`src/rtl/memory_access_stage_pkg.sv`:
```
// memory_stage_pkg: shared funct3 encodings, FSM state and latched request type for the MEM stage
package memory_stage_pkg;
    localparam logic [2:0] F3_B  = 3'b000;
    localparam logic [2:0] F3_H  = 3'b001;
    localparam logic [2:0] F3_W  = 3'b010;
    localparam logic [2:0] F3_BU = 3'b100;
    localparam logic [2:0] F3_HU = 3'b101;
    typedef enum logic {IDLE, WAIT} state_t;
    typedef struct packed {
        logic [31:0] addr;
        logic [31:0] wdata;
        logic [3:0]  byteEn;
        logic        we;
        logic [2:0]  funct3;
        logic [4:0]  rd;
        logic        regWrite;
        logic        wbSel;
    } mem_req_t;
endpackage

```
`src/rtl/memory_access_stage_if.sv`:
```
// memory_access_stage_if: data-memory valid/ready bus
// master (stage): drives dmemReq/dmemWe/dmemAddr/dmemWdata/dmemByteEn, samples dmemReady/dmemRdata
// slave (memory): drives dmemReady/dmemRdata
interface memory_access_stage_if;
    logic        dmemReq;
    logic        dmemWe;
    logic [31:0] dmemAddr;
    logic [31:0] dmemWdata;
    logic [3:0]  dmemByteEn;
    logic        dmemReady;
    logic [31:0] dmemRdata;
    modport master(output dmemReq, dmemWe, dmemAddr, dmemWdata, dmemByteEn, input dmemReady, dmemRdata);
    modport slave(input dmemReq, dmemWe, dmemAddr, dmemWdata, dmemByteEn, output dmemReady, dmemRdata);
endinterface

```
`src/rtl/memory_access_stage_align.sv`:
```
// load_store_align: store lane replication/byte enables, access legality, and load extraction/extension
// store side: storeData, funct3, addrLo, isStore -> wdata, byteEn, fault
// load side:  rdata, ldFunct3, ldAddrLo -> loadData
module load_store_align
    import memory_stage_pkg::*;
(
    input  logic [31:0] storeData,
    input  logic [2:0]  funct3,
    input  logic [1:0]  addrLo,
    input  logic        isStore,
    output logic [31:0] wdata,
    output logic [3:0]  byteEn,
    output logic        fault,
    input  logic [31:0] rdata,
    input  logic [2:0]  ldFunct3,
    input  logic [1:0]  ldAddrLo,
    output logic [31:0] loadData
);
    logic       legal;
    logic       misaligned;
    logic [7:0] b;
    logic [15:0] h;
    always_comb begin
        legal = isStore ? (funct3 inside {F3_B, F3_H, F3_W}) : (funct3 inside {F3_B, F3_H, F3_W, F3_BU, F3_HU});
        misaligned = (funct3[1:0] == 2'b01 && addrLo[0]) || (funct3[1:0] == 2'b10 && addrLo != 2'b00);
        fault = !legal || misaligned;
        byteEn = funct3[1:0] == 2'b00 ? 4'b0001 << addrLo : funct3[1:0] == 2'b01 ? 4'b0011 << addrLo : 4'b1111;
        wdata = funct3[1:0] == 2'b00 ? {4{storeData[7:0]}} : funct3[1:0] == 2'b01 ? {2{storeData[15:0]}} : storeData;
        b = rdata[{ldAddrLo, 3'b000} +: 8];
        h = ldAddrLo[1] ? rdata[31:16] : rdata[15:0];
        loadData = ldFunct3 == F3_B  ? {{24{b[7]}}, b} :
                   ldFunct3 == F3_BU ? {24'b0, b} :
                   ldFunct3 == F3_H  ? {{16{h[15]}}, h} :
                   ldFunct3 == F3_HU ? {16'b0, h} : rdata;
    end
endmodule

```
`src/rtl/memory_access_stage.sv`:
```
// memory_access_stage: MEM pipeline stage issuing data-memory accesses and registering MEM/WB results
// in:  clk, rst_n, exValid, aluResult, storeData, funct3, memRead, memWrite, regWriteIn, rdIn, wbSelIn
// bus: dmem (master modport of memory_access_stage_if)
// out: memStall, wbValid, aluData, memoryData, writeBackMemoryOrAlu, regWrite, rd, misalignedFault
module memory_access_stage
    import memory_stage_pkg::*;
#(
    parameter int DATA_WIDTH = 32,
    parameter int ADDR_WIDTH = 32
) (
    input  logic        clk,
    input  logic        rst_n,
    input  logic        exValid,
    input  logic [31:0] aluResult,
    input  logic [31:0] storeData,
    input  logic [2:0]  funct3,
    input  logic        memRead,
    input  logic        memWrite,
    input  logic        regWriteIn,
    input  logic [4:0]  rdIn,
    input  logic        wbSelIn,
    memory_access_stage_if.master dmem,
    output logic        memStall,
    output logic        wbValid,
    output logic [31:0] aluData,
    output logic [31:0] memoryData,
    output logic        writeBackMemoryOrAlu,
    output logic        regWrite,
    output logic [4:0]  rd,
    output logic        misalignedFault
);
    if (DATA_WIDTH != 32 || ADDR_WIDTH != 32) begin : g_width_check
        $error("memory_access_stage supports only 32-bit data and address");
    end
    state_t      state;
    mem_req_t    lat;
    mem_req_t    fresh;
    mem_req_t    cur;
    logic        memAcc;
    logic        alignFault;
    logic        fault;
    logic        memOp;
    logic        complete;
    logic [31:0] wdata;
    logic [31:0] loadData;
    logic [3:0]  byteEn;
    // load extraction follows the request actually on the bus (latched while waiting)
    load_store_align u_align (
        .storeData(storeData),
        .funct3(funct3),
        .addrLo(aluResult[1:0]),
        .isStore(memWrite),
        .wdata(wdata),
        .byteEn(byteEn),
        .fault(alignFault),
        .rdata(dmem.dmemRdata),
        .ldFunct3(cur.funct3),
        .ldAddrLo(cur.addr[1:0]),
        .loadData(loadData)
    );
    always_comb begin
        memAcc = exValid && (memRead || memWrite);
        fault = memAcc && alignFault;
        memOp = memAcc && !alignFault;
        fresh = '{addr: aluResult, wdata: wdata, byteEn: byteEn, we: memWrite, funct3: funct3,
                  rd: rdIn, regWrite: regWriteIn, wbSel: wbSelIn};
        cur = state == WAIT ? lat : fresh;
        // gated by rst_n so the request drops the instant reset asserts
        dmem.dmemReq = rst_n && (state == WAIT || memOp);
        dmem.dmemWe = dmem.dmemReq && cur.we;
        dmem.dmemAddr = dmem.dmemReq ? {cur.addr[31:2], 2'b00} : '0;
        dmem.dmemWdata = dmem.dmemReq && cur.we ? cur.wdata : '0;
        dmem.dmemByteEn = dmem.dmemReq ? cur.byteEn : '0;
        // a ready without a request is ignored
        complete = dmem.dmemReq && dmem.dmemReady;
        memStall = dmem.dmemReq && !dmem.dmemReady;
    end
    always_ff @(posedge clk or negedge rst_n) begin
        if (!rst_n) begin
            state <= IDLE;
            lat <= '0;
            wbValid <= 1'b0;
            aluData <= '0;
            memoryData <= '0;
            writeBackMemoryOrAlu <= 1'b0;
            regWrite <= 1'b0;
            rd <= '0;
            misalignedFault <= 1'b0;
        end else begin
            if (state == IDLE && memOp && !dmem.dmemReady) begin
                state <= WAIT;
                lat <= fresh;
            end else if (complete) begin
                state <= IDLE;
            end
            if (memStall) begin
                wbValid <= 1'b0;
                regWrite <= 1'b0;
                misalignedFault <= 1'b0;
            end else begin
                wbValid <= state == WAIT || exValid;
                aluData <= cur.addr;
                memoryData <= complete && !cur.we ? loadData : '0;
                writeBackMemoryOrAlu <= cur.wbSel;
                regWrite <= cur.regWrite && (state == WAIT || (exValid && !fault));
                rd <= cur.rd;
                misalignedFault <= state == IDLE && fault;
            end
        end
    end
endmodule

```
`src/flat_wrapper.sv`:
```
// flat-port wrapper written by rule: the top's interface ports become plain ports
module memory_access_stage_flat import memory_stage_pkg::*;
#(
    parameter int DATA_WIDTH = 32,
    parameter int ADDR_WIDTH = 32
)
  (clk, rst_n, exValid, aluResult, storeData, funct3, memRead, memWrite, regWriteIn, rdIn, wbSelIn, memStall, wbValid, aluData, memoryData, writeBackMemoryOrAlu, regWrite, rd, misalignedFault, dmem_dmemReq, dmem_dmemWe, dmem_dmemAddr, dmem_dmemWdata, dmem_dmemByteEn, dmem_dmemReady, dmem_dmemRdata);
  memory_access_stage_if dmem_i ();
  input  logic clk;
  input  logic rst_n;
  input  logic exValid;
  input  logic [31:0] aluResult;
  input  logic [31:0] storeData;
  input  logic [2:0] funct3;
  input  logic memRead;
  input  logic memWrite;
  input  logic regWriteIn;
  input  logic [4:0] rdIn;
  input  logic wbSelIn;
  output logic memStall;
  output logic wbValid;
  output logic [31:0] aluData;
  output logic [31:0] memoryData;
  output logic writeBackMemoryOrAlu;
  output logic regWrite;
  output logic [4:0] rd;
  output logic misalignedFault;
  output wire logic [$bits(dmem_i.dmemReq)-1:0] dmem_dmemReq;
  output wire logic [$bits(dmem_i.dmemWe)-1:0] dmem_dmemWe;
  output wire logic [$bits(dmem_i.dmemAddr)-1:0] dmem_dmemAddr;
  output wire logic [$bits(dmem_i.dmemWdata)-1:0] dmem_dmemWdata;
  output wire logic [$bits(dmem_i.dmemByteEn)-1:0] dmem_dmemByteEn;
  input wire logic [$bits(dmem_i.dmemReady)-1:0] dmem_dmemReady;
  input wire logic [$bits(dmem_i.dmemRdata)-1:0] dmem_dmemRdata;
  assign dmem_dmemReq = dmem_i.dmemReq;
  assign dmem_dmemWe = dmem_i.dmemWe;
  assign dmem_dmemAddr = dmem_i.dmemAddr;
  assign dmem_dmemWdata = dmem_i.dmemWdata;
  assign dmem_dmemByteEn = dmem_i.dmemByteEn;
  assign dmem_i.dmemReady = dmem_dmemReady;
  assign dmem_i.dmemRdata = dmem_dmemRdata;
  memory_access_stage #(.DATA_WIDTH(DATA_WIDTH), .ADDR_WIDTH(ADDR_WIDTH)) u_core (.clk(clk), .rst_n(rst_n), .exValid(exValid), .aluResult(aluResult), .storeData(storeData), .funct3(funct3), .memRead(memRead), .memWrite(memWrite), .regWriteIn(regWriteIn), .rdIn(rdIn), .wbSelIn(wbSelIn), .dmem(dmem_i), .memStall(memStall), .wbValid(wbValid), .aluData(aluData), .memoryData(memoryData), .writeBackMemoryOrAlu(writeBackMemoryOrAlu), .regWrite(regWrite), .rd(rd), .misalignedFault(misalignedFault));
endmodule
```
`config.mk`:
```
export PLATFORM = asap7
export DESIGN_NAME = memory_access_stage_flat
export DESIGN_NICKNAME = d
export VERILOG_FILES = /design/src/rtl/memory_access_stage_pkg.sv /design/src/rtl/memory_access_stage_if.sv /design/src/rtl/memory_access_stage_align.sv /design/src/rtl/memory_access_stage.sv /design/src/flat_wrapper.sv
export SDC_FILE = /design/constraint.sdc
export NUM_CORES = 1
export LEC_CHECK = 0
export BUFFER_PORTS_ARGS = -buffer_cell BUFx2_ASAP7_75t_R
export CORE_ASPECT_RATIO = 0.7
export CORE_UTILIZATION = 48
export CORNER = TC
export DETAILED_ROUTE_END_ITERATION = 16
export PLACE_DENSITY = 0.81
export SLEW_MARGIN = 30
export SYNTH_ARGS = -nofsm -noshare
export SYNTH_HDL_FRONTEND = slang
export SYNTH_SLANG_ARGS = --single-unit
```
`constraint.sdc`:
```
# times in ps, capacitances in fF
create_clock -name clk -period 570 [get_ports clk]
set_input_delay 114 -clock clk [delete_from_list [all_inputs] [get_ports clk]]
set_output_delay 114 -clock clk [all_outputs]
set_load 1 [all_outputs]
```
`asap7_excerpts/config.mk`:
```
# Excerpt of asap7/config.mk
# The design's config.mk overrides what is set with ?=.
export DONT_USE_CELLS          = *x1p*_ASAP7* *xp*_ASAP7*
export DONT_USE_CELLS          += SDF* ICG*
export MIN_ROUTING_LAYER       ?= M2
export MIN_CLK_ROUTING_LAYER   ?= M4
export MAX_ROUTING_LAYER       ?= M7
```
`asap7_excerpts/tech.lef`:
```
# Excerpt of asap7/lef/asap7_tech_1x_201209.lef
LAYER M1
  TYPE ROUTING ;
  DIRECTION VERTICAL ;
  PITCH 0.036 ;
  WIDTH 0.018 ;
END M1
LAYER M2
  TYPE ROUTING ;
  DIRECTION HORIZONTAL ;
  WIDTH 0.018 ;
  PITCH 0.045 0.036 ;
END M2
LAYER M3
  TYPE ROUTING ;
  DIRECTION VERTICAL ;
  PITCH 0.036 ;
  WIDTH 0.018 ;
END M3
LAYER M4
  TYPE ROUTING ;
  DIRECTION HORIZONTAL ;
  PITCH 0.048 ;
  WIDTH 0.024 ;
END M4
LAYER M5
  TYPE ROUTING ;
  DIRECTION VERTICAL ;
  PITCH 0.048 ;
  WIDTH 0.024 ;
END M5
LAYER M6
  TYPE ROUTING ;
  DIRECTION HORIZONTAL ;
  PITCH 0.064 ;
  WIDTH 0.032 ;
END M6
LAYER M7
  TYPE ROUTING ;
  DIRECTION VERTICAL ;
  PITCH 0.064 ;
  WIDTH 0.032 ;
  TYPE ROUTING ;
  DIRECTION VERTICAL ;
END M7
# Excerpt of asap7/lef/asap7sc7p5t_28_R_1x_220121a.lef
SITE asap7sc7p5t
  CLASS CORE ;
  SIZE 0.054 BY 0.270 ;
END asap7sc7p5t
```
`asap7_excerpts/setRC.tcl`:
```
# Excerpt of asap7/setRC.tcl
# Resistance in kohm and capacitance in fF, per um of wire. Final timing uses extracted values instead.
set_layer_rc -layer M2 -resistance 4.62311E-02 -capacitance 1.84542E-01
set_layer_rc -layer M3 -resistance 3.63251E-02 -capacitance 1.53955E-01
set_layer_rc -layer M4 -resistance 2.03083E-02 -capacitance 1.89434E-01
set_layer_rc -layer M5 -resistance 1.93005E-02 -capacitance 1.71593E-01
set_layer_rc -layer M6 -resistance 1.18619E-02 -capacitance 1.76146E-01
set_layer_rc -layer M7 -resistance 1.25311E-02 -capacitance 1.47030E-01
set_wire_rc -signal -resistance 3.23151E-02 -capacitance 1.73323E-01
set_wire_rc -clock -resistance 5.13971E-02 -capacitance 1.44549E-01
```
`asap7_excerpts/cells.lib`:
```
/* Parts of the Liberty data used for synthesis and timing (excerpt, values as in the source). It
   holds, for a selection of cell families, the type with the most instances after synthesis of run
   1. Some cells of the worst setup path after synthesis of run 1 are included. Delay tables are
   given for some arcs of that path. Units and nominal conditions, the same in each file, are given
   once. Everything else is left out. */
/* asap7/lib/NLDM/asap7sc7p5t_AO_RVT_TT_nldm_211120.lib.gz */
library (asap7sc7p5t_AO_RVT_TT_nldm_211120) {
  delay_model : table_lookup;
  capacitive_load_unit (1,ff);
  leakage_power_unit : "1pW";
  time_unit : "1ps";
  voltage_unit : "1V";
  nom_temperature : 25;
  nom_voltage : 0.7;
  operating_conditions (PVT_0P7V_25C) {
    process : 1;
    temperature : 25;
    voltage : 0.7;
  }
  cell (AO21x1_ASAP7_75t_R) {
    area : 0.08748;
    leakage_power () {
      value : 121.333;
    }
    pin (Y) {
      direction : output;
      function : "(A1 * A2) + (B)";
      max_capacitance : 46.08;
    }
    pin (A1) {
      direction : input;
      capacitance : 0.556025;
    }
    pin (A2) {
      direction : input;
      capacitance : 0.57002;
    }
    pin (B) {
      direction : input;
      capacitance : 0.570737;
    }
  }
}
/* asap7/lib/NLDM/asap7sc7p5t_INVBUF_RVT_TT_nldm_220122.lib.gz */
library (asap7sc7p5t_INVBUF_RVT_TT_nldm_211120) {
  lu_table_template (delay_template_7x7_x1) {
    variable_1 : input_net_transition;
    variable_2 : total_output_net_capacitance;
  }
  cell (BUFx3_ASAP7_75t_R) {
    area : 0.08748;
    pin (Y) {
      direction : output;
      function : "A";
      max_capacitance : 92.16;
      timing () {
        related_pin : "A";
        timing_sense : positive_unate;
        timing_type : combinational;
        cell_fall (delay_template_7x7_x1) {
          index_1 ("5, 10, 20, 40, 80, 160, 320");
          index_2 ("1.44, 2.88, 5.76, 11.52, 23.04, 46.08, 92.16");
          values ( \
            "16.6395, 18.8667, 22.6254, 29.2754, 41.9648, 67.0208, 116.975", \
            "18.3329, 20.5664, 24.3236, 30.9962, 43.6936, 68.7655, 118.733", \
            "22.0225, 24.2364, 27.9728, 34.4761, 47.1618, 72.2073, 122.171", \
            "28.2286, 30.5576, 34.4179, 41.1153, 53.6814, 78.6843, 128.637", \
            "36.802, 39.3076, 43.3931, 50.3196, 63.009, 88.0221, 137.98", \
            "48.5232, 51.374, 55.7983, 62.9923, 75.8811, 100.929, 150.946", \
            "64.3952, 67.6884, 72.6856, 80.5673, 93.6845, 118.575, 168.232" \
          );
        }
      }
    }
    pin (A) {
      direction : input;
      capacitance : 0.62959;
    }
  }
  cell (INVx1_ASAP7_75t_R) {
    area : 0.04374;
    leakage_power () {
      value : 51.1588;
    }
    pin (Y) {
      direction : output;
      function : "!A";
      max_capacitance : 46.08;
    }
    pin (A) {
      direction : input;
      capacitance : 0.619928;
    }
  }
  cell (INVx4_ASAP7_75t_R) {
    area : 0.08748;
    pin (Y) {
      direction : output;
      function : "!A";
      max_capacitance : 184.32;
      timing () {
        related_pin : "A";
        timing_sense : negative_unate;
        timing_type : combinational;
        cell_fall (delay_template_7x7_x1) {
          index_1 ("5, 10, 20, 40, 80, 160, 320");
          index_2 ("2.88, 5.76, 11.52, 23.04, 46.08, 92.16, 184.32");
          values ( \
            "5.77387, 8.1719, 12.8876, 22.3056, 41.0858, 78.6737, 153.832", \
            "7.3937, 9.92727, 14.6436, 24.0479, 42.7903, 80.4096, 155.504", \
            "9.68742, 13.0611, 18.2537, 27.7135, 46.4989, 84.037, 159.265", \
            "12.6876, 17.405, 24.3913, 34.9901, 53.5655, 91.2315, 166.59", \
            "16.5167, 23.0462, 32.7445, 46.9008, 68.0923, 105.41, 180.271", \
            "21.3209, 30.2569, 43.6063, 62.9161, 92.1205, 134.655, 209.699", \
            "26.8802, 39.1896, 57.7266, 84.6504, 124.323, 182.389, 268.219" \
          );
        }
      }
    }
    pin (A) {
      direction : input;
      capacitance : 2.33645;
    }
  }
}
/* asap7/lib/NLDM/asap7sc7p5t_SEQ_RVT_TT_nldm_220123.lib */
library (asap7sc7p5t_SEQ_RVT_TT_nldm_220123) {
  cell (DFFASRHQNx1_ASAP7_75t_R) {
    area : 0.37908;
    leakage_power () {
      value : 288.555;
    }
    pin (QN) {
      direction : output;
      function : "IQN";
      max_capacitance : 46.08;
    }
    pin (CLK) {
      direction : input;
      capacitance : 0.462899;
    }
    pin (D) {
      direction : input;
      capacitance : 0.561679;
    }
    pin (RESETN) {
      direction : input;
      capacitance : 0.73979;
    }
    pin (SETN) {
      direction : input;
      capacitance : 1.07945;
    }
    ff (IQN,IQNN) {
      clear : "!SETN";
      clocked_on : "CLK";
      next_state : "!D";
      preset : "!RESETN";
    }
  }
}
```
# ---- Cells and area after synthesis of run 1, for the excerpt's cell types
# cell n total_area_um2
set synth_cell_usage {}
lappend synth_cell_usage {DFFASRHQNx1 153 57.999}
lappend synth_cell_usage {AO21x1 153 13.384}
lappend synth_cell_usage {INVx1 113 4.943}
lappend synth_cell_usage {BUFx3 14 1.225}
lappend synth_cell_usage {INVx4 1 0.087}
lappend synth_cell_usage {{other types (27)} 561 55.200}
lappend synth_cell_usage {total 995 132.838}

# ---- Cell delays on the worst setup path before layout of run 1
# Ideal clock, no wire load.
dict set report synth_launch {
  path_type {input-to-output}
  input_arrival_ps 114.0
}
# cell pins edges input_slew_ps fanout load_fF arc_delay_ps t_out_ps
set synth_path_arcs {}
lappend synth_path_arcs {BUFx4f A->Y rise->rise 0.0 9 5.57 17.8 131.8}
lappend synth_path_arcs {AO221x1 A2->Y rise->rise 16.3 2 1.37 32.0 163.8}
lappend synth_path_arcs {AND2x2 A->Y rise->rise 19.0 4 2.28 25.1 188.9}
lappend synth_path_arcs {AO21x1 A2->Y rise->rise 15.5 1 1.20 22.1 211.0}
lappend synth_path_arcs {BUFx6f A->Y rise->rise 15.8 9 6.72 21.5 232.4}
lappend synth_path_arcs {INVx4 A->Y rise->fall 14.2 7 5.10 10.6 243.0}
lappend synth_path_arcs {OA211x2 B->Y fall->fall 11.9 6 3.65 43.2 286.2}
lappend synth_path_arcs {BUFx3 A->Y fall->fall 23.0 10 3.96 26.6 312.8}
lappend synth_path_arcs {OA211x2 C->Y fall->fall 13.8 1 1.00 38.7 351.6}
dict set report synth_path_end {
  arrival_time_ps 351.6
  required_ps 456.0
  path_slack_ps 104.4
}

==> run summary, run 1 <==
Psw: 0.3620 mW
run status: complete, no violations
Final Routed Wirelength: 3.296 mm
element type at the critical path start: flip-flop
Setup crit end kind: primary output
RSZ-0062 raised after global routing: no
Slew Viols, Final: 0
CTS H-tree lvls: 4
switching part of the total: 34.65%
Filler cells: 1464
site row count: 51
Seq cells post-synth: 153
synthesis warning total: 1
Vias: 10910
First-pass DRT Iterations: 4
final number of setup-violating endpoints: 0
grt ovf: 0
initial DRC count: 361
WP data required: 456 ps
crit share post-route: 94.77%
standby leakage power: 120.0 nW
antenna-violating nets left: 0
WS Path Type: flip-flop to primary output
P per Cell Area: 6399 mW/mm2
largest net degree at the start of global routing: 155
Min Clock Period, post-route: 540.2 ps
average size of a mapped cell: 0.1335 um2
CP arrival: 426 ps
number of buffers created by CTS: 17
final count of hold timing violations: 0
Comb pwr share: 32.5%
critical path peak fanout: 20
die width: 21.88 um
Int Power: 0.6827 mW
Root Driver: BUFx4
Mapped Area: 132.8 um2
Slew headroom: 39.49%
Clock Power Share: 27.4%
Inserted Diodes: 0
DRC errors left: 0
share of cells above drive strength 1: 38.43%
worst setup path startpoint: u_core.state$_DFFE_PN0P_
Skew-Pair Late Insertion Delay: 85 ps
Die Area: 348.3 um2
drt wl/cell: 2.245 um
top-area cell type share of the netlist area: 43.66%
Starting Density: 48.68%
Worst-Margin Slew: 193.6 ps
number of max-cap violations: 0
CTS tree: done
gpl congestion: 0.6036
Mapped Cells: 995
post-synthesis cell type count: 32
Ports: 256
area grow syn2layout: 22.92%
HP Class: input port to async pin
worst reg2reg endpoint: u_core.memoryData[26]$_DFFE_PN0N_
origin of the critical flop-to-flop path: u_core.state$_DFFE_PN0P_
Clock Skew: 5.690 ps
largest cells by area after synthesis: DFFASRHQNx1 44%, AO21x1 10%, NAND2x1 6.3%
Reg2Reg Depth: 7
Vias/cell: 7.434
Fin Setup TNS: 0 ps
Seq/Total Area, Yosys: 43.66%
vias in the first global route: 9594
Die H: 15.92 um
area leader, netlist: DFFASRHQNx1
reg2reg setup slack: 162 ps
maximum clock rate: 1851 MHz
Layout Nets: 1465
Peak VDD IR: 2.023 mV
worst hold margin: 46.62 ps
clk sinks: 153
hpwl dp: 2.339 mm
clock slew at reported path FFs: 18 ps
PortBufs: 253
power share of the sequential group: 40.1%
first-pass GRT wire length: 5.049 mm
worst-case clock buffer depth: 2
total track usage: 11.33%
Core ar.: 272.9 um2
==> through the flow <==
| step | utilization [%] | instances | total power [mW] | setup WS (ps) | area [um2] |
|---|---|---|---|---|---|
| 6_report | 59.83 | 1468 | 1.045 | 29.79 | 163.3 |
| 2_1_floorplan | - | 1148 | 0.6820 | 104.4 | 139.5 |
| 5_1_grt | 59.83 | 1468 | 1.077 | 10.74 | 163.3 |
| 3_5_place_dp | 57.00 | 1431 | 0.7561 | 30.11 | 155.6 |
| 4_1_cts | 59.19 | 1464 | 1.040 | 20.22 | 161.5 |
| 3_3_place_gp | 57.00 | 1431 | 0.7516 | 40.92 | 155.6 |
==> how the worst max path moves through the flow <==
stage                                     to  slack [ps]  cells after the start
after global placement    dmem_dmemWdata[22]          41                      8
after global routing       dmem_dmemWdata[8]          11                      7
after CTS                 dmem_dmemWdata[22]          20                      7
after floorplan           dmem_dmemWdata[11]         104                      9
final                      dmem_dmemWdata[8]          30                      7
after detailed placement  dmem_dmemWdata[22]          30                      8
==> state kept, by name (all words and copies together), names as in the netlist <==
| name | flops |
|---|---|
| u_core.aluData | 32 |
| u_core.lat | 79 |
| u_core.memoryData | 32 |
| u_core.misalignedFault | 1 |
| u_core.rd | 5 |
| u_core.regWrite | 1 |
| u_core.state | 1 |
| u_core.wbValid | 1 |
| u_core.writeBackMemoryOrAlu | 1 |
==> repair_timing <==
action                                  CTS  global route
hold buffers                              0             0
setup buffers                             0             0
pin swaps                                 1             0
resized for setup                         2             1
cloned                                    1             0
endpoints found under the setup margin   32             3
==> final cells by class <==
type	count	area, um2	share of cell area (%)
tie	155	6.780	4.152
clock buffer	18	3.572	2.188
clock inverter	14	2.216	1.357
multi-input combinational	638	62.66	38.38
timing repair buffer	272	21.88	13.40
sequential	153	58.00	35.52
tap	102	2.974	1.822
inverter	116	5.190	3.179
==> cells by family after synthesis <==
logic type      share of synthesized area, %
compound gates                         29.48
simple gates                           17.61
buf+inv                                9.187
flops                                  43.66
other cells                          0.06585
==> power by group through the flow <==
stage | Clock [mW] | Sequential (mW) | Combinational (mW)
after global placement | 0 | 0.423 | 0.328
after CTS | 0.288 | 0.419 | 0.334
after detailed placement | 0 | 0.424 | 0.332
after floorplan | 0 | 0.419 | 0.263
after global routing | 0.298 | 0.423 | 0.356
final | 0.286 | 0.419 | 0.340
==> Yosys cell counts <==
| library cell | instances |
|---|---|
| AND2x2 | 57 |
| AND3x1 | 19 |
| AND4x1 | 3 |
| AO211x2 | 2 |
| AO21x1 | 153 |
| AO221x1 | 7 |
| AO222x2 | 4 |
| AO32x1 | 14 |
| AOI211x1 | 2 |
| AOI21x1 | 33 |
| BUFx2 | 65 |
| BUFx3 | 14 |
| BUFx4f | 3 |
| BUFx6f | 5 |
| DFFASRHQNx1 | 153 |
| INVx1 | 113 |
| INVx2 | 1 |
| INVx3 | 1 |
| INVx4 | 1 |
| NAND2x1 | 95 |
| NAND2x2 | 1 |
| NOR2x1 | 82 |
| OA211x2 | 63 |
| OA21x2 | 70 |
| OA33x2 | 16 |
| OAI21x1 | 3 |
| OAI22x1 | 4 |
| OR2x2 | 3 |
| OR3x1 | 5 |
| OR4x1 | 1 |
| TIEHIx1 | 1 |
| TIELOx1 | 1 |
==> metal layers <==
layer	part of all wire [%]	vias to the layer above	wire, um	GRT usage [%]
M3	43	944	1421	20.02
M7	0	-	0	0
M1	-	3931	-	-
M5	4.2	0	138	2.770
M6	0	0	0	0
M4	16	143	537	5.626
M2	36	5895	1199	27.72
==> critical path, stage by stage (launching register included) <==
cell         delay, ps
DFFASRHQNx1         71
INVx3               35
OAI21x1             32
AO21x1              32
INVx4               24
OA211x2             65
OA211x2             52
BUFx2               21
==> cells in the final DEF, fill, tap and decap left out, types with 7 or more instances in the layout <==
master       count
BUFx2          252
AO21x1         153
DFFASRHQNx1    153
TIEHIx1        153
INVx1          112
NAND2x1         95
NOR2x1          82
OA21x2          70
OA211x2         64
AND2x2          57
AOI21x1         33
BUFx10          20
AND3x1          19
OA33x2          16
AO32x1          14
BUFx3           12
AO221x1          7
Power figures use the tool's default switching activity.
==> run 2, diff against run 1 <==
--- a/config.mk
+++ b/config.mk
@@ -11,6 +11,7 @@
 export CORNER = TC
 export DETAILED_ROUTE_END_ITERATION = 16
 export PLACE_DENSITY = 0.81
+export RECOVER_POWER = 100
 export SLEW_MARGIN = 30
 export SYNTH_ARGS = -nofsm -noshare
 export SYNTH_HDL_FRONTEND = slang
==> run 2 against run 1 <==
Effect of this change: the flow now finishes with violations (max-slew violations); critical path type is now input port to flip-flop; final cell count is the same; clock skew shrank 0.12 ps; final area shrank 0.93%.
==> run summary, run 2 (synthesized netlist as in run 1, its figures left out) <==
run status: finished, violations left
failing checks: max-slew violations
worst-case clock buffer depth: 2
DRC errors left: 0
WP buf/inv: 4
Hold Path Depth: 2
Ports: 256
Reg2Reg Depth: 6
P per Cell Area: 6439 mW/mm2
Fin Setup TNS: 0 ps
Layout Nets: 1465
Worst-Margin Slew: 381.6 ps
standby leakage power: 116.4 nW
final count of hold timing violations: 0
Die Area: 348.3 um2
worst path cell trace: BUFx2 > OR4x1 > AND2x2 > INVx1 > AND4x1 > BUFx2 > BUFx2 > NOR2x1 > AO21x1
Core ar.: 272.9 um2
die width: 21.88 um
RSZ-0062 raised after global routing: no
CTS H-tree lvls: 4
WP data required: 641 ps
element type at the critical path start: input port
origin of the critical flop-to-flop path: u_core.state$_DFFE_PN0P_
number of buffers created by CTS: 17
total track usage: 11.33%
site row count: 51
Min Clock Period, post-route: 545.0 ps
Skew-Pair Late Insertion Delay: 85 ps
Slew Viols, Final: 206
Inserted Diodes: 0
crit share post-route: 95.62%
final number of setup-violating endpoints: 0
Vias: 10850
hold path startpoint: aluResult[2]
HP Class: input port to flip-flop
hpwl dp: 2.339 mm
initial DRC count: 386
final instance area: 161.8 um2
Most flops, register: u_core.lat
commonest non-fill, non-tap cell in the layout: BUFx2
number of max-cap violations: 0
Root Driver: BUFx4
fin cells: 1468
clock slew at reported path FFs: 17 ps
most used cell, CP: BUFx2
area grow syn2layout: 21.78%
Peak VDD IR: 2.017 mV
CP arrival: 616 ps
clk sinks: 153
reg2reg setup slack: 59 ps
Slew headroom: -19.25%
leading cell types in the layout, fill and taps excluded: 262 x BUFx2, 153 x AO21x1, 153 x DFFASRHQNx1, 153 x TIEHIx1, 113 x INVx1
dpl cell area: 155.6 um2
CTS tree: done
total power: 1.042 mW
kind of cell adding the most delay to the critical path: buffers and inverters
Vias/cell: 7.390
Final Routed Wirelength: 3.288 mm
Largest stage delay, worst path: 150 ps
Filler cells: 1475
max reg flops: 79
First-pass DRT Iterations: 4
largest net degree at the start of global routing: 155
Critical Path Slowest Stage Cell: BUFx2
# placed instances: 1431
critical path peak fanout: 71
gpl congestion: 0.6036
Hold Path Sink: u_core.lat[49]$_DFFE_PN0P_
Clock Skew: 5.568 ps
setup bufs post-CTS: 0
WS Path Type: input port to flip-flop
PortBufs: 253
Die H: 15.92 um
cell depth of the worst setup path: 9
maximum clock rate: 1835 MHz
Setup crit end kind: flip-flop
vias in the first global route: 9594
grt ovf: 0
worst reg2reg endpoint: u_core.lat[73]$_DFFE_PN0P_
drt wl/cell: 2.240 um
first-pass GRT wire length: 5.049 mm
biggest registers after layout: u_core.lat x79, u_core.aluData x32, u_core.memoryData x32
share of cells above drive strength 1: 38.29%
Starting Density: 48.68%
antenna-violating nets left: 0
[run 2: cell types whose count changed in the layout (fill, tap and decap cells not counted), moves of 2 or more]
cell / before / now
BUFx10: 20 / 18
BUFx24: 4 / 1
BUFx3: 12 / 7
BUFx2: 252 / 262
[run 2: area by class of cell]
class                      count  area (um2)  share of cell area (%)
timing repair buffer         272       20.46                   12.65
tap                          102       2.974                   1.839
clock inverter                14       2.216                   1.370
clock buffer                  18       3.572                   2.208
sequential                   153       58.00                   35.85
inverter                     116       5.161                   3.191
tie                          155       6.780                   4.191
multi-input combinational    638       62.61                   38.70
[run 2: worst max-delay path by stage]
stage	startpoint	endpoint	slack [ps]
finish	aluResult[1]	u_core.lat[73]$_DFFE_PN0P_	25
global route	u_core.state$_DFFE_PN0P_	dmem_dmemWdata[8]	13
CTS	u_core.state$_DFFE_PN0P_	dmem_dmemWdata[22]	20
detailed placement	aluResult[0]	dmem_dmemWdata[22]	30
global placement	aluResult[0]	dmem_dmemWdata[22]	41
floorplan	aluResult[0]	dmem_dmemWdata[11]	104
[run 2: where the power goes]
part	leakage, nW	internal (mW)	total, mW	switching [mW]
logic	83.2	0.172	0.336	0.164
registers	26.3	0.365	0.420	0.0551
clock network	7.00	0.144	0.286	0.142
[run 2: per-layer routing]
layer,GRT usage [%],routed length [um]
M2,27.72,1162
M6,0,0
M3,20.02,1415
M5,2.770,140
M4,5.626,570
M7,0,0
[run 2: what timing repair did]
action,CTS,global route
gates resized for setup,2,1
gates cloned,1,0
endpoints found under the setup margin,32,3
hold buffers,0,0
pin swaps,1,0
[run 2: stage by stage]
stage	worst slack [ps]	hold slack (ps)	util [%]
final	24.97	49.63	59.28
after global routing	12.54	42.88	59.28
after CTS	20.22	45.82	59.19
after detailed placement	30.11	57.28	57.00
after global placement	40.92	57.07	57.00
after floorplan	104.4	55.05	-
==> run 3, diff against run 2 <==
--- a/config.mk
+++ b/config.mk
@@ -6,12 +6,13 @@
 export NUM_CORES = 1
 export LEC_CHECK = 0
 export BUFFER_PORTS_ARGS = -buffer_cell BUFx2_ASAP7_75t_R
+export CAP_MARGIN = 20
 export CORE_ASPECT_RATIO = 0.7
 export CORE_UTILIZATION = 48
 export CORNER = TC
 export DETAILED_ROUTE_END_ITERATION = 16
 export PLACE_DENSITY = 0.81
-export RECOVER_POWER = 100
+export RECOVER_POWER = 50
 export SLEW_MARGIN = 30
 export SYNTH_ARGS = -nofsm -noshare
 export SYNTH_HDL_FRONTEND = slang
==> run 3 against run 2 <==
Effect of this change: the flow still finishes with violations (max-slew violations); clock power about the same; first-iteration DRC count decreased by 2.3%; clock skew is 0.083 ps higher; sequential share of layout area fell by 0.12 points; count of clock-buffer cells in the layout stayed put.
==> run summary, run 3 (synthesized netlist as in run 1, its figures left out) <==
standby leakage power: 118.0 nW
Int Power: 0.6811 mW
Vias/cell: 7.429
Hold-fix buffers, CTS: 0
Setup crit end kind: primary output
Post-Place Setup Slack: 30.11 ps
hpwl dp: 2.339 mm
HP Class: input port to async pin
area grow syn2layout: 22.17%
clk sinks: 153
# placed instances: 1431
Min Clock Period, post-route: 538.9 ps
critical path peak fanout: 20
final instance area: 162.3 um2
Slew headroom: -17.74%
Root Driver: BUFx4
commonest non-fill, non-tap cell in the layout: BUFx2
worst setup path startpoint: u_core.state$_DFFE_PN0P_
RSZ-0062 raised after global routing: no
vias in the first global route: 9594
Vias: 10910
P per Cell Area: 6424 mW/mm2
Clock Power Share: 27.4%
WP buf/inv: 3
clock slew at reported path FFs: 18 ps
Clock Skew: 5.651 ps
M2 wire length: 1.181 mm
largest net degree at the start of global routing: 155
power share of the sequential group: 40.3%
switching part of the total: 34.66%
worst path cell trace: INVx3 > OAI21x1 > AO21x1 > INVx4 > OA211x2 > OA211x2 > BUFx2
DR WL M3: 1.415 mm
failing checks: max-slew violations
CTS tree: done
Slew Viols, Final: 148
DR WL M4: 558 um
worst-case clock buffer depth: 2
Starting Density: 48.68%
Inserted Diodes: 0
run status: finished, violations left
Core ar.: 272.9 um2
PortBufs: 253
worst hold margin: 49.60 ps
Ports: 256
First-pass DRT Iterations: 4
biggest registers after layout: u_core.lat x79, u_core.aluData x32, u_core.memoryData x32
site row count: 51
origin of the critical flop-to-flop path: u_core.state$_DFFE_PN0P_
leading cell types in the layout, fill and taps excluded: 256 x BUFx2, 153 x AO21x1, 153 x DFFASRHQNx1, 153 x TIEHIx1, 112 x INVx1
initial DRC count: 377
grt ovf: 0
gpl congestion: 0.6036
final number of setup-violating endpoints: 0
DRC errors left: 0
WP data required: 456 ps
setup bufs post-CTS: 0
Die Area: 348.3 um2
die width: 21.88 um
Fin Setup TNS: 0 ps
Filler cells: 1470
total power: 1.043 mW
Comb pwr share: 32.3%
Die H: 15.92 um
cell depth of the worst setup path: 7
Final Routed Wirelength: 3.294 mm
CTS H-tree lvls: 4
number of max-cap violations: 0
Skew-Pair Late Insertion Delay: 85 ps
share of cells above drive strength 1: 38.43%
element type at the critical path start: flip-flop
most used cell, CP: OA211x2
CP arrival: 425 ps
Core Util, Final: 59.47%
Worst-Margin Slew: 376.8 ps
WS Path Type: flip-flop to primary output
Critical Path Slowest Stage Cell: DFFASRHQNx1
drt wl/cell: 2.244 um
total track usage: 11.33%
Most flops, register: u_core.lat
antenna-violating nets left: 0
Peak VDD IR: 2.022 mV
crit share post-route: 94.55%
fin cells: 1468
Psw: 0.3614 mW
maximum clock rate: 1856 MHz
setup ws final: 31.09 ps
Largest stage delay, worst path: 71 ps
first-pass GRT wire length: 5.049 mm
number of buffers created by CTS: 17
Layout Nets: 1465
dpl cell area: 155.6 um2
final count of hold timing violations: 0
kind of cell adding the most delay to the critical path: compound AO/OA/AOI/OAI gates
max reg flops: 79
Reg2Reg Depth: 7
## run 3: timing repair
item | CTS | global route
gates resized for setup | 2 | 1
gates cloned | 1 | 0
pin swaps | 1 | 0
setup endpoints to repair | 32 | 3
## run 3: worst paths after layout
path                       slack [ps]                                 to
min in group clk                   50         u_core.lat[49]$_DFFE_PN0P_
min                                50  u_core.memoryData[16]$_DFFE_PN0N_
max in group asynchronous         320         u_core.lat[58]$_DFFE_PN0P_
max                                31                  dmem_dmemWdata[8]
min reg2reg                        56   u_core.memoryData[1]$_DFFE_PN0N_
max reg2reg                       161  u_core.memoryData[26]$_DFFE_PN0N_
## run 3: routing by layer
metal	global-route usage, %	part of all wire (%)	up-vias
M7	0	0	-
M6	0	0	0
M5	2.770	4.3	0
M4	5.626	17	148
M3	20.02	43	977
M2	27.72	36	5850
M1	-	-	3931
## run 3: final cells by class
cell class              count  area [um2]  area share, %
clock buffers              18       3.572          2.201
clock inverters            14       2.216          1.366
inverters                 116       5.190          3.198
multi-input cells         638       62.66          38.61
flip-flops and latches    153       58.00          35.74
well taps                 102       2.974          1.833
tie cells                 155       6.780          4.178
repair buffers            272       20.89          12.87
## run 3: power by group through the flow
| stage | Combinational, mW | Clock [mW] | Sequential [mW] |
|---|---|---|---|
| after floorplan | 0.263 | 0 | 0.419 |
| after global placement | 0.328 | 0 | 0.423 |
| after detailed placement | 0.332 | 0 | 0.424 |
| after CTS | 0.334 | 0.288 | 0.419 |
| after global routing | 0.354 | 0.298 | 0.423 |
| final | 0.337 | 0.286 | 0.420 |
